`src/rtl/account_session_ctrl.sv`:
```
// account_session_ctrl
//   Per-card ATM session controller. It looks up the account, checks the PIN, keeps a
//   retry count and lock flag for every card across sessions, ends idle sessions, and
//   writes the post-transaction balance back. Accounts are loaded over a provisioning port.
//
//   Ports
//     clk, rst                    clock (rising edge), asynchronous active-low reset
//     card_in, card_number        card insertion pulse and card id
//     psw_valid, password_input   PIN entry pulse and PIN value
//     op_done, updated_balance    transaction complete pulse and new balance
//     card_out                    card ejected / end of session request
//     prog_en, prog_card,
//     prog_psw, prog_bal          account provisioning (accepted only in IDLE)
//     balance, session_active     balance of the logged-in account; high while in AUTH
//     auth_ok, wrong_psw,
//     card_locked, invalid_card,
//     timeout                     single-cycle event pulses
//     tries_left                  attempts remaining for the latched card
//
//   state  | meaning
//   IDLE   | no card; provisioning and card insertion accepted
//   VERIFY | card latched, waiting for PIN
//   AUTH   | PIN accepted, transactions allowed
module account_session_ctrl #(
  parameter int CARD_W      = 6,
  parameter int PSW_W       = 16,
  parameter int BAL_W       = 20,
  parameter int USERS       = 10,
  parameter int MAX_TRIES   = 3,
  parameter int TIMEOUT_CYC = 1000
) (
  input  logic                           clk,
  input  logic                           rst,
  input  logic                           card_in,
  input  logic [CARD_W-1:0]              card_number,
  input  logic                           psw_valid,
  input  logic [PSW_W-1:0]               password_input,
  input  logic                           op_done,
  input  logic [BAL_W-1:0]               updated_balance,
  input  logic                           card_out,
  input  logic                           prog_en,
  input  logic [CARD_W-1:0]              prog_card,
  input  logic [PSW_W-1:0]               prog_psw,
  input  logic [BAL_W-1:0]               prog_bal,
  output logic [BAL_W-1:0]               balance,
  output logic                           session_active,
  output logic                           auth_ok,
  output logic                           wrong_psw,
  output logic                           card_locked,
  output logic                           invalid_card,
  output logic                           timeout,
  output logic [$clog2(MAX_TRIES+1)-1:0] tries_left
);

  localparam int TW    = $clog2(MAX_TRIES + 1);
  localparam int IDX_W = (USERS > 1) ? $clog2(USERS) : 1;
  localparam int TMR_W = $clog2(TIMEOUT_CYC);

  localparam logic [1:0] ST_IDLE   = 2'd0;
  localparam logic [1:0] ST_VERIFY = 2'd1;
  localparam logic [1:0] ST_AUTH   = 2'd2;

  localparam logic [CARD_W-1:0] USERS_C  = CARD_W'(USERS);
  localparam logic [TW-1:0]     MAX_C    = TW'(MAX_TRIES);
  localparam logic [TMR_W-1:0]  TMR_LOAD = TMR_W'(TIMEOUT_CYC - 1);

  logic [1:0]       state, state_nxt;
  logic [IDX_W-1:0] card_reg, card_nxt;
  logic [TMR_W-1:0] timer_cnt, timer_nxt;

  logic [USERS-1:0] lock_flag;
  logic [TW-1:0]    tries_cnt [USERS];
  logic [PSW_W-1:0] psw_mem   [USERS];
  logic [BAL_W-1:0] bal_mem   [USERS];

  logic [IDX_W-1:0] card_idx, prog_idx;
  logic [TW-1:0]    tries_inc, tries_val, tries_sel;
  logic             prog_wr, bal_wr, tries_wr, lock_set;
  logic [BAL_W-1:0] bal_nxt;
  logic             auth_nxt, wrong_nxt, locked_nxt, invalid_nxt, tmo_nxt;

  assign card_idx  = card_number[IDX_W-1:0];
  assign prog_idx  = prog_card[IDX_W-1:0];
  assign tries_inc = tries_cnt[card_reg] + TW'(1);

  always_comb begin
    state_nxt   = state;
    card_nxt    = card_reg;
    timer_nxt   = timer_cnt;
    bal_nxt     = balance;
    auth_nxt    = 1'b0;
    wrong_nxt   = 1'b0;
    locked_nxt  = 1'b0;
    invalid_nxt = 1'b0;
    tmo_nxt     = 1'b0;
    prog_wr     = 1'b0;
    bal_wr      = 1'b0;
    tries_wr    = 1'b0;
    tries_val   = '0;
    lock_set    = 1'b0;
    case (state)
      ST_IDLE: begin
        // An out-of-range provisioning write is dropped as if absent.
        if (prog_en && (prog_card < USERS_C)) begin
          prog_wr = 1'b1;
        end else if (card_in) begin
          if (card_number >= USERS_C) begin
            invalid_nxt = 1'b1;
          end else if (lock_flag[card_idx]) begin
            locked_nxt = 1'b1;
          end else begin
            card_nxt  = card_idx;
            timer_nxt = TMR_LOAD;
            state_nxt = ST_VERIFY;
          end
        end
      end
      ST_VERIFY: begin
        if (card_out) begin
          state_nxt = ST_IDLE;
        end else if (psw_valid) begin
          timer_nxt = TMR_LOAD;
          tries_wr  = 1'b1;
          if (password_input == psw_mem[card_reg]) begin
            auth_nxt  = 1'b1;
            bal_nxt   = bal_mem[card_reg];
            tries_val = '0;
            state_nxt = ST_AUTH;
          end else begin
            wrong_nxt = 1'b1;
            tries_val = tries_inc;
            if (tries_inc == MAX_C) begin
              lock_set   = 1'b1;
              locked_nxt = 1'b1;
              state_nxt  = ST_IDLE;
            end
          end
        end else if (timer_cnt == '0) begin
          tmo_nxt   = 1'b1;
          state_nxt = ST_IDLE;
        end else begin
          timer_nxt = timer_cnt - TMR_W'(1);
        end
      end
      ST_AUTH: begin
        // A write-back arriving with card_out still lands before the session closes.
        if (op_done) begin
          bal_wr    = 1'b1;
          bal_nxt   = updated_balance;
          timer_nxt = TMR_LOAD;
        end
        if (card_out) begin
          state_nxt = ST_IDLE;
        end else if (!op_done) begin
          if (timer_cnt == '0) begin
            tmo_nxt   = 1'b1;
            state_nxt = ST_IDLE;
          end else begin
            timer_nxt = timer_cnt - TMR_W'(1);
          end
        end
      end
      default: state_nxt = ST_IDLE;
    endcase
    if (state_nxt != ST_AUTH) bal_nxt = '0;
  end

  assign tries_sel = tries_wr ? tries_val : tries_cnt[card_nxt];

  always_ff @(posedge clk or negedge rst) begin
    if (!rst) begin
      state          <= ST_IDLE;
      card_reg       <= '0;
      timer_cnt      <= '0;
      balance        <= '0;
      session_active <= 1'b0;
      auth_ok        <= 1'b0;
      wrong_psw      <= 1'b0;
      card_locked    <= 1'b0;
      invalid_card   <= 1'b0;
      timeout        <= 1'b0;
      tries_left     <= '0;
    end else begin
      state          <= state_nxt;
      card_reg       <= card_nxt;
      timer_cnt      <= timer_nxt;
      balance        <= bal_nxt;
      session_active <= (state_nxt == ST_AUTH);
      auth_ok        <= auth_nxt;
      wrong_psw      <= wrong_nxt;
      card_locked    <= locked_nxt;
      invalid_card   <= invalid_nxt;
      timeout        <= tmo_nxt;
      tries_left     <= (state_nxt == ST_IDLE) ? '0 : (MAX_C - tries_sel);
    end
  end

  always_ff @(posedge clk or negedge rst) begin
    if (!rst) begin
      lock_flag <= '0;
      for (int i = 0; i < USERS; i++) tries_cnt[i] <= '0;
    end else begin
      if (prog_wr) begin
        lock_flag[prog_idx] <= 1'b0;
        tries_cnt[prog_idx] <= '0;
      end
      if (tries_wr) tries_cnt[card_reg] <= tries_val;
      if (lock_set) lock_flag[card_reg] <= 1'b1;
    end
  end

  // Account contents survive reset; only provisioning and write-back change them.
  always_ff @(posedge clk) begin
    if (prog_wr) begin
      psw_mem[prog_idx] <= prog_psw;
      bal_mem[prog_idx] <= prog_bal;
    end else if (bal_wr) begin
      bal_mem[card_reg] <= updated_balance;
    end
  end

endmodule

```
`config.mk`:
```
export PLATFORM = asap7
export DESIGN_NAME = account_session_ctrl
export DESIGN_NICKNAME = d
export VERILOG_FILES = /design/src/rtl/account_session_ctrl.sv
export SDC_FILE = /design/constraint.sdc
export NUM_CORES = 1
export LEC_CHECK = 0
export ABC_AREA = 1
export BUFFER_PORTS_ARGS = -buffer_cell BUFx4_ASAP7_75t_R
export CAP_MARGIN = 20
export CORE_UTILIZATION = 60
export CORNER = TC
export DETAILED_ROUTE_END_ITERATION = 7
export PLACE_DENSITY = 0.88
export SYNTH_ARGS = -nofsm -noshare
export SYNTH_HDL_FRONTEND = slang
export SYNTH_SLANG_ARGS = --single-unit
```
`constraint.sdc`:
```
# times in ps, capacitances in fF
create_clock -name clk -period 580 [get_ports clk]
set_clock_uncertainty 20 [all_clocks]
set_input_delay 116 -clock clk [delete_from_list [all_inputs] [get_ports clk]]
set_output_delay 116 -clock clk [all_outputs]
set_load 5 [all_outputs]
```
[Word level (Yosys, flattened, before mapping)]
Memories as Yosys holds them, arrays and structs flattened.
Index checks and enable logic that the tools add are counted.
Word-level totals
  register bits: 74
  memory bits (writable): 360
  input port bits: 91
  output and inout port bits: 28
  memories kept: 2
Memories
  bal_mem: words 10, width 20, rd ports 1, clocked after Yosys merged registers in 0, wr ports 1, line 74  | logic [BAL_W-1:0] bal_mem [USERS];
  psw_mem: words 10, width 16, rd ports 1, clocked after Yosys merged registers in 0, wr ports 1, line 73  | logic [PSW_W-1:0] psw_mem [USERS];
Operators by class
  $add $sub $neg: 3
  magnitude comparators: 12
  equal/unequal tests: 16
  multiplexer cells: 105
  bitwise logic cells: 8
  reduce and logical (&&, ||, !) cells: 13
Operators with widths (number)
  20-bit 2-to-1 mux: 8
  10-bit 2-to-1 mux: 13
  2-bit 2-to-1 mux: 23
  1-bit 2-to-1 mux: 42
  20-bit case mux with 2 select lines: 1
  10-bit case mux with 3 select lines: 1
  4-bit 2-to-1 mux: 6
  20-bit AND: 1
  20-bit bitwise mux: 1
  20-bit NOT: 1
  20-bit OR reduction: 1
  2-bit binary-select mux with 4-bit select: 2
  2-bit demux with 4-bit select: 2
  16-bit == test: 1
  5-bit greater-or-equal comparator, second input constant: 3
  4-bit by 5-bit < comparator with 1-bit output, second input constant: 3
  3-bit inequality test, second input constant: 5
  4-bit NOT with 5-bit output: 3
  2-bit inequality test, second input constant: 6
  10-bit AND: 1
  10-bit logical NOT: 1
  5-bit by 1-bit < comparator with 1-bit output, second input constant: 2
  10-bit NOT: 1
  10-bit bitwise OR: 1
  17 further kinds: 28

[Logic depth before layout (Yosys ltp)]
Gate-level depths: netlist (run 1).
  depth after elaboration: 14
  depth in mapped cells: 17

[Least setup slack after synthesis (run 1)]
No wires, ideal clock.
  path type: input -> register
  start: in card_number[0]
  end: reg tries_left[1]
  setup time: 22.1 ps
  arrival: 404.1 ps
  required time: 537.9 ps
  slack: 133.7 ps
  stages: 16
  path buffers: 1
  cell sequence: BUFx6f > INVx4 > NAND2x1 > AOI21x1 > NAND2x1 > INVx1 > OAI21x1 > NOR2x2 > NAND2x2 > NAND2x2 > NAND2x1 > OA21x2 > NOR2x1 > AOI21x1 > OAI21x1 > NOR2x1
Between the ends
  longest elaborated chain between the ends: 14
  elaborated cells between the ends (all ways): 21
RTL lines
  start, declared: line 35  | input logic [CARD_W-1:0] card_number,
  1-bit binary-select mux with 4-bit select: line 109  | end else if (lock_flag[card_idx]) begin
  1-bit 2-to-1 mux (implied by the code): line 109
  4-bit 2-to-1 mux: line 109
  4-bit 2-to-1 mux *: line 107  | if (card_number >= USERS_C) begin
  4-bit 2-to-1 mux *: line 106  | end else if (card_in) begin
  4-bit 2-to-1 mux *: line 104  | if (prog_en && (prog_card < USERS_C)) begin
  4-bit 2-to-1 mux *: line 101  | case (state)
  net card_nxt[0]: line 68  | logic [IDX_W-1:0] card_reg, card_nxt;
  4-bit NOT with 5-bit output (implied by the code) *: line 168  | assign tries_sel = tries_wr ? tries_val : tries_cnt[card_nxt];
  2-bit binary-select mux with 4-bit select *: line 168
  2-bit 2-to-1 mux (implied by the code) * (2 in a row): line 168
  2-bit 2-to-1 mux *: line 168
  2-bit subtractor *: line 194  | tries_left <= (state_nxt == ST_IDLE) ? '0 : (MAX_C - tries_sel);
  2-bit 2-to-1 mux *: line 194
  end signal, assigned: line 194
  end, declared: line 52  | output logic [$clog2(MAX_TRIES+1)-1:0] tries_left
The timed path passes the listed nets; every way through them passes the cells marked *. The select of a mux whose other input is x is not followed.
A chain may end at the register's enable or synchronous reset.

[Worst setup path in the final report (run 1)]
  start: reg card_reg[0]
  end: reg lock_flag[1]
Between the ends
  longest elaborated chain between the ends: 12
  elaborated cells between the ends (all ways): 20
RTL lines
  start, declared: line 68
  start signal, assigned: line 185  | card_reg <= card_nxt;
  4-bit NOT with 5-bit output (implied by the code): line 84  | assign tries_inc = tries_cnt[card_reg] + TW'(1);
  2-bit binary-select mux with 4-bit select: line 84
  2-bit 2-to-1 mux (implied by the code) (2 in a row): line 84
  2-bit by 1-bit adder with 2-bit output: line 84
  2-bit == test: line 132  | if (tries_inc == MAX_C) begin
  1-bit 2-to-1 mux: line 132
  1-bit 2-to-1 mux: line 124  | if (password_input == psw_mem[card_reg]) begin
  1-bit 2-to-1 mux: line 121  | end else if (psw_valid) begin
  1-bit 2-to-1 mux: line 119  | if (card_out) begin
  1-bit 2-to-1 mux: line 101
  10-bit 2-to-1 mux *: line 208  | if (lock_set) lock_flag[card_reg] <= 1'b1;
  end signal, assigned: line 200  | lock_flag <= '0;
  end signal, assigned by index: line 204  | lock_flag[prog_idx] <= 1'b0;
  end signal, assigned by index: line 208
  end, declared: line 71  | logic [USERS-1:0] lock_flag;
Mark *: on every way between the ends. The rest lies on a longest branch, timed or not. The select of a mux whose other input is x is not followed.

==> flow_summary.toml, run 1 <==
[timing]
rsz0062_at_grt = "no"
fin_crit_sh_pct = 94.7
drv_slew = 0
fin_setup_tns_ps = 0
finalHoldViolations = 0
period_needed_ps = 549
tightest_slew_ps = 214
slew_headroom_pct = 33.2
max_freq_mhz = 1820
final-setup-viol-count = 0

[clock_tree]
numCtsBuffers = 24
hold_buffers = 0
path_clk_slew_ps = 21
root_buffer = "BUFx8"
cts_tree = "built"
cts_resized = 0
cts_buffer_depth = 3
cts.sinks = 433
htreeDepth = 1
cts_setup_buffers = 0
worstSkewPairLatency_ps = 101

[detailed_routing]
drt_iter0_drc = 526
antenna_left = 0
route.detailed.drc = 0
wl_m2_um = 2240
wirelength_um = 6790
m4_length_um = 966
dr_wl_m3_um = 3380
drt-pass1-iter-count = 6
post_drt_wl_per_cell_um = 2.48
viasPerCell = 7.95
vias = 21700

[power_and_ir_drop]
finalPower_mw = 2.71
power.leakage_nw = 275
power_density_nw_per_um2 = 8050
peakVddDrop_mv = 3.39

[placed_design]
dp_hpwl_um = 4560
gp_congestion = 0.604
port_buffers = 118

[layout]
antenna_cells = 0
nets = 2639
reg_top3 = "bal_mem x200, psw_mem x160"
seq_area_um2 = 133
drive_gt1_share_pct = 13.9
largest_register_ffs = 200
fill_cells = 2387
post-route-util_pct = 64.9
area_growth_pct = 7.03
final_common_cell = "NOR2x1"
top_register = "bal_mem"
multi_input_area_um2 = 154
mostFrequentLayoutCells = "NOR2x1 (461), AO21x1 (455), DFFHQNx1 (360)"

[yosys]
synth_seq_area_share_pct = 42.2
netlist_instances = 2461
yosys-top-cells-area = "DFFHQNx1 (33%), NOR2x1 (13%), AO21x1 (13%)"
synth_top_area_share_pct = 33.4
yosysUniqueCellTypes = 45
yosysWarnings = 1
ys_seq_elements = 433
synth_top_flop_cell = "DFFHQNx1"
async_flop_share_pct = 16.9
yosys.area.top_type = "DFFHQNx1"
netlist_area_um2 = 314
synth_area_per_cell_um2 = 0.128

[critical_path]
startpoint = "card_reg[0]"
cp-endpoint = "lock_flag[1]"
rr_worst_depth = 10
required_ps = 630
r2r_end = "lock_flag[1]"
path_max_fanout = 55
worst_path_max_delay_cell = "DFFASRHQNx1"
reg2reg_setup_slack_ps = 31
path_cells = "BUFx6f, NAND2x2, BUFx3, NOR2x1, OR3x1, OAI21x1, NAND2x1, AOI211x1, INVx2, OAI22x1"
slowest_delay_ps = 94
crit_type = "flip-flop to flip-flop"
end_kind = "flip-flop"
cp_data_arrival_time_ps = 599
r2r-start = "card_reg[0]"
cp-start-kind = "flip-flop"

[die]
core_area_um2 = 518
boundaryPins = 119
initial_core_util_pct = 60.7
num_rows = 84
chipHeight_um = 24.9
die_x_um = 24.9
dieArea_um2 = 619

[grt]
grt_max_degree = 74
grt_pass1_wl_um = 10500
grt_use_total_pct = 13.0
grt_pass1_vias = 20100
overflow = 0

[hold_path]
holdCritPathClass = "input port to async pin"

[job]
maxCapViolCount = 0

[status]
status = "finished clean"
[per-layer routing]
| layer | track usage [%] | share of wire, % | up-vias |
|---|---|---|---|
| M7 | 0 | 0 | - |
| M6 | 0 | 0 | 0 |
| M5 | 2.51 | 3.0 | 0 |
| M4 | 2.77 | 14 | 170 |
| M3 | 27.7 | 50 | 1661 |
| M2 | 30.3 | 33 | 11700 |
| M1 | - | - | 8170 |
[through the flow]
stage | hold slack [ps] | cells | worst slack (ps) | area (um^2)
after floorplan | 35.3 | 2533 | 134 | 317
after global placement | 38.0 | 2690 | 40.9 | 325
after detailed placement | 39.0 | 2690 | 33.9 | 325
after CTS | 28.6 | 2734 | 27.8 | 336
after global routing | 26.0 | 2734 | 16.5 | 336
final | 23.5 | 2734 | 30.6 | 336
[worst max-delay path: cells and delay by family (launching register included)]
family / cells / cell delay (ps)
buffers and inverters: 3 / 149
and+or+nand+nor: 4 / 147
AOI/OAI and AO/OA: 3 / 97
DFF: 1 / 94
[worst min path at each step]
stage,slack [ps],endpoint,depth (start not counted),start
floorplan,35,lock_flag[8],1,lock_flag[8]
global placement,38,timer_cnt[2],1,timer_cnt[2]
detailed placement,39,timer_cnt[2],1,timer_cnt[2]
CTS,29,balance[6],1,rst
global route,26,psw_mem[9][2],2,prog_psw[2]
finish,24,balance[11],1,rst
[power breakdown]
group	internal, mW	total, mW	switching (mW)
logic	0.392	0.848	0.455
registers	1.06	1.18	0.121
clock network	0.364	0.682	0.318
total	1.81	2.71	0.894
[cell families after synthesis]
kind of cell           count (synthesis)  synth area share (%)
buffers and inverters                475                  8.79
AO/OA/AOI/OAI                        815                  27.5
XOR/XNOR                              19                 0.984
AND/OR/NAND/NOR                      718                  20.5
other                                  1                0.0139
flip-flops                           433                  42.2
[cells in the mapped netlist, types with 9 or more instances]
| cell | instances |
|---|---|
| AND2x2 | 51 |
| AND3x1 | 51 |
| AO21x1 | 455 |
| AO221x1 | 52 |
| AOI211x1 | 12 |
| AOI21x1 | 57 |
| BUFx2 | 144 |
| BUFx3 | 12 |
| BUFx6f | 11 |
| DFFASRHQNx1 | 73 |
| DFFHQNx1 | 360 |
| INVx1 | 292 |
| NAND2x1 | 107 |
| NOR2x1 | 461 |
| OA211x2 | 19 |
| OA21x2 | 32 |
| OAI21x1 | 78 |
| OAI22x1 | 84 |
| OR3x1 | 21 |
| XOR2x2 | 9 |
[cell type report]
class	instances	area share (%)
sequential	433	39.4
tap	168	1.46
tie	73	0.949
timing repair buffer	162	5.04
multi-input combinational	1552	45.8
inverter	302	4.01
clock buffer	38	2.94
clock inverter	6	0.399
Power figures use the tool's default switching activity.
==> run 2, diff against run 1 <==
ABC_AREA = 0   (was 1)
==> flow_summary.toml, run 2 <==
[layout]
nets = 2731
final_cells = 2828
final_common_cell = "AO21x1"
antenna_cells = 0
largest_register_ffs = 200
top_register = "bal_mem"
fill_cells = 2496
reg_top3 = "bal_mem x200, psw_mem x160"
mostFrequentLayoutCells = "AO21x1 (390), DFFHQNx1 (360), NAND2x1 (298)"
area_growth_pct = 5.99
stdcell_area_um2 = 343
drive_gt1_share_pct = 30.7

[clock_tree]
root_buffer = "BUFx8"
numCtsBuffers = 24
path_clk_slew_ps = 19
htreeDepth = 1
cts_tree = "built"
cts_buffer_depth = 3
cts.sinks = 433
worstSkewPairLatency_ps = 97

[timing]
slew_headroom_pct = -3.08
rsz0062_at_grt = "no"
final-setup-viol-count = 14
drv_slew = 29
fin_setup_tns_ps = -19.2
hold_ws_ps = 17.4
max_freq_mhz = 1720
setup_slack_ps = -3.07
tightest_slew_ps = 330
period_needed_ps = 583
fin_crit_sh_pct = 101
finalHoldViolations = 0

[yosys]
synth_top_flop_cell = "DFFHQNx1"
synth_seq_area_share_pct = 41.0
synth_adder_area_share_pct = 0
yosys-top-cells-area = "DFFHQNx1 (32%), AO21x1 (11%), DFFASRHQNx1 (8.5%)"
ys_seq_elements = 433
netlist_instances = 2594
synth_top_area_share_pct = 32.4
synth_area_per_cell_um2 = 0.125
synth_comb_area_leader = "compound AO/OA/AOI/OAI gates"
yosysUniqueCellTypes = 39
yosysMostFrequentCell = "AO21x1"
netlist_area_um2 = 324
synth-simple-area-share_pct = 19.4
synth_common_cells = "AO21x1 (390), DFFHQNx1 (360), NAND2x1 (298)"
async_flop_share_pct = 16.9
synth_compound_gate_area_share_pct = 29.9
yosysWarnings = 1
yosys.area.top_type = "DFFHQNx1"
synth_xor_area_share_pct = 0.644

[critical_path]
cp-start-kind = "flip-flop"
cp_data_arrival_time_ps = 639
slowest_delay_ps = 72
path_max_fanout = 92
rr_worst_depth = 11
required_ps = 636
path_cells = "BUFx12f, OR2x2, OAI21x1, AO222x2, OR3x1, AO22x1, OR5x1, OR5x2, OAI21x1, BUFx3, OA211x2"
crit_type = "flip-flop to flip-flop"
cp_common_cell = "OAI21x1"
path_delay_family = "simple AND/OR/NAND/NOR gates"
reg2reg_setup_slack_ps = -3
worst_path_max_delay_cell = "DFFASRHQNx1"
crit_buf_inv = 2
end_kind = "flip-flop"
r2r-start = "card_reg[1]"
r2r_end = "tries_left[0]"

[detailed_routing]
route.detailed.drc = 0
wl_m2_um = 2370
vias = 23500
viasPerCell = 8.32
m4_length_um = 1050
antenna_left = 0
dr_wl_m3_um = 3660
wirelength_um = 7360
drt_iter0_drc = 765
drt-pass1-iter-count = 4
post_drt_wl_per_cell_um = 2.60

[die]
initial_core_util_pct = 60.9
chipHeight_um = 25.2
die_x_um = 25.2
core_area_um2 = 532
num_rows = 85
dieArea_um2 = 636
boundaryPins = 119

[hold_path]
holdCritPathClass = "input port to async pin"

[grt]
grt_use_total_pct = 13.4
grt_pass1_vias = 21400
grt_max_degree = 107
grt_pass1_wl_um = 11200
overflow = 0

[status]
status = "complete, but fails checks"
violations = "max-slew violations, negative setup slack"

[power_and_ir_drop]
peakVddDrop_mv = 3.04
power.leakage_nw = 305
power_density_nw_per_um2 = 7580
finalPower_mw = 2.60

[placed_design]
dp_hpwl_um = 4970
dp_cells = 2783
gp_congestion = 0.618
dpl_cell_area_um2 = 332
port_buffers = 118

[job]
maxCapViolCount = 0
==> run 2: logic make-up (layout without fill, tap and decap cells) <==
family | after synthesis | in the layout
DFF | 433 | 433
other | 1 | 73
and+or+nand+nor | 701 | 701
xor gates and xnor gates | 13 | 13
buffers and inverters | 506 | 498
AOI/OAI and AO/OA | 940 | 940
==> run 2: how the worst max path moves through the flow <==
stage	slack (ps)	startpoint	endpoint	cells after the start
2_1_floorplan	75	prog_card[1]	tries_left[1]	11
3_3_place_gp	22	card_reg[1]	balance[1]	11
3_5_place_dp	17	card_reg[1]	balance[3]	11
4_1_cts	14	card_reg[1]	tries_left[0]	11
5_1_grt	0.8	card_reg[1]	tries_left[0]	11
6_report	-3	card_reg[1]	tries_left[0]	11
==> run 2: metal layers <==
layer / vias to the layer above / part of all wire (%) / GRT usage (%)
M7: - / 0.19 / 0.131
M6: 6 / 0 / 0
M5: 4 / 3.6 / 3.17
M4: 230 / 14 / 2.85
M3: 1961 / 50 / 28.3
M2: 12600 / 32 / 30.8
M1: 8722 / - / -
==> run 2: power by group <==
part           internal (mW)  total, mW  leakage, nW  switching (mW)
clock network          0.326      0.651         15.0           0.325
logic                  0.442      0.859          199           0.417
registers               1.01       1.09         91.2          0.0751
total                   1.78       2.60          305           0.817
==> run 2: cell type report <==
cell class / count / area, um^2 / area share (%)
Multi-Input combinational cell: 1654 / 162 / 47.1
Sequential cell: 433 / 133 / 38.7
Inverter: 277 / 12.2 / 3.54
Tie cell: 73 / 3.19 / 0.931
Clock inverter: 14 / 1.94 / 0.565
Tap cell: 170 / 4.96 / 1.44
Clock buffer: 30 / 8.57 / 2.50
Timing Repair Buffer: 177 / 18.0 / 5.25
==> run 2: stage by stage <==
step                      utilization (%)  worst slack [ps]
after global placement               62.5              22.3
after floorplan                         -              74.8
after global routing                 64.5             0.834
after detailed placement             62.5              17.0
after CTS                            64.5              13.9
final                                64.5             -3.07
==> run 2: timing repair <==
| item | 4_1_cts | 5_1_grt |
|---|---|---|
| endpoints found under the setup margin | 0 | 37 |
| hold buffers | 0 | 0 |
| setup buffers | 0 | 1 |
| resized for setup | 0 | 2 |
| endpoints found under the hold margin | 0 | 0 |
==> run 3, diff against run 2 <==
CORE_UTILIZATION = 55   (was 60)
PLACE_DENSITY = 0.83   (was 0.88)
clock period = 668 ps   (was 580 ps; I/O delays follow)
==> flow_summary.toml, run 3 (synthesized netlist as in run 2, its figures left out) <==
[grt]
grt_max_degree = 112
grt_use_total_pct = 12.3
overflow = 0
grt_pass1_vias = 20900
grt_pass1_wl_um = 11200

[layout]
final_common_cell = "AO21x1"
largest_register_ffs = 200
mostFrequentLayoutCells = "AO21x1 (390), DFFHQNx1 (360), NAND2x1 (298)"
drive_gt1_share_pct = 30.2
final_cells = 2820
fill_cells = 2749
nets = 2715
stdcell_area_um2 = 343
seq_area_um2 = 133
reg_top3 = "bal_mem x200, psw_mem x160"
antenna_cells = 0
area_growth_pct = 5.89
top_register = "bal_mem"
multi_input_area_um2 = 162

[detailed_routing]
drt_iter0_drc = 667
wl_m2_um = 2510
m4_length_um = 919
viasPerCell = 8.33
drt-pass1-iter-count = 6
dr_wl_m3_um = 3740
post_drt_wl_per_cell_um = 2.61
antenna_left = 0
wirelength_um = 7370
vias = 23500
route.detailed.drc = 0

[critical_path]
rr_worst_depth = 10
required_ps = 721
r2r_end = "balance[14]"
path_max_fanout = 111
reg2reg_setup_slack_ps = 16
end_kind = "flip-flop"
r2r-start = "card_reg[1]"
cp-start-kind = "flip-flop"
crit_type = "flip-flop to flip-flop"
cp_data_arrival_time_ps = 704

[timing]
fin_crit_sh_pct = 97.5
final-setup-viol-count = 0
max_freq_mhz = 1530
setup_slack_ps = 16.5
tightest_slew_ps = 262
hold_ws_ps = 30.5
fin_setup_tns_ps = 0
slew_headroom_pct = 18.2
rsz0062_at_grt = "no"
drv_slew = 0
finalHoldViolations = 0
period_needed_ps = 652

[clock_tree]
root_buffer = "BUFx8"
hold_buffers = 0
path_clk_slew_ps = 19
cts_buffer_depth = 3
cts.sinks = 433
cts_resized = 0
htreeDepth = 1
cts_setup_buffers = 0
cts_tree = "built"
worstSkewPairLatency_ps = 100
numCtsBuffers = 24

[die]
die_x_um = 26.3
dieArea_um2 = 690
chipHeight_um = 26.3
boundaryPins = 119
initial_core_util_pct = 55.7
num_rows = 89
core_area_um2 = 581

[placed_design]
dpl_cell_area_um2 = 331
port_buffers = 118
dp_cells = 2775
place_ws_ps = 51.4
gp_congestion = 0.586
dp_hpwl_um = 4840

[power_and_ir_drop]
peakVddDrop_mv = 2.88
power_density_nw_per_um2 = 6760
power.leakage_nw = 305

[job]
maxCapViolCount = 0

[hold_path]
holdCritPathClass = "input port to async pin"

[status]
status = "finished clean"
run 3: how the worst max path moves through the flow:
stage,start,end,depth (start not counted)
after floorplan,prog_card[1],tries_left[1],11
after global placement,card_reg[1],tries_left[0],10
after detailed placement,card_reg[0],tries_left[0],9
after CTS,card_reg[0],balance[18],9
after global routing,card_reg[1],balance[12],10
final,card_reg[1],balance[14],10
run 3: per-stage QoR:
step / total power, mW / utilization (%)
floorplan: 1.62 / -
CTS: 2.31 / 58.9
global route: 2.37 / 59.0
finish: 2.32 / 59.0
detailed placement: 1.69 / 56.9
global placement: 1.68 / 56.9
run 3: cell type report:
class / instances / share of cell area [%]
Multi-Input combinational cell: 1655 / 47.2
Clock buffer: 36 / 3.17
Tie cell: 73 / 0.932
Tap cell: 178 / 1.51
Timing Repair Buffer: 160 / 4.76
Sequential cell: 433 / 38.7
Inverter: 277 / 3.55
Clock inverter: 8 / 0.204
run 3: power breakdown:
| group | total [mW] | leakage [nW] | switching (mW) | internal [mW] |
|---|---|---|---|---|
| logic | 0.739 | 196 | 0.359 | 0.380 |
| registers | 0.943 | 91.2 | 0.0634 | 0.880 |
| clock network | 0.635 | 17.9 | 0.282 | 0.353 |
| total | 2.32 | 305 | 0.704 | 1.61 |
run 3: worst max-delay path, cell delays in order, from the launching register on:
cell and delay (ps):
DFFASRHQNx1 71, BUFx10 43, OR2x2 52, OAI21x1 11, AO222x2 50, OA21x2 29
OR4x1 33, OR5x1 46, OR5x1 81, OAI21x1 72, OA211x2 39
run 3: metal layers:
metal | up-vias | global-route usage [%] | part of all wire, %
M1 | 8692 | - | -
M2 | 12800 | 28.8 | 34
M3 | 1778 | 26.6 | 51
M4 | 168 | 2.10 | 12
M5 | 0 | 2.24 | 2.7
M6 | 0 | 0 | 0
M7 | - | 0 | 0
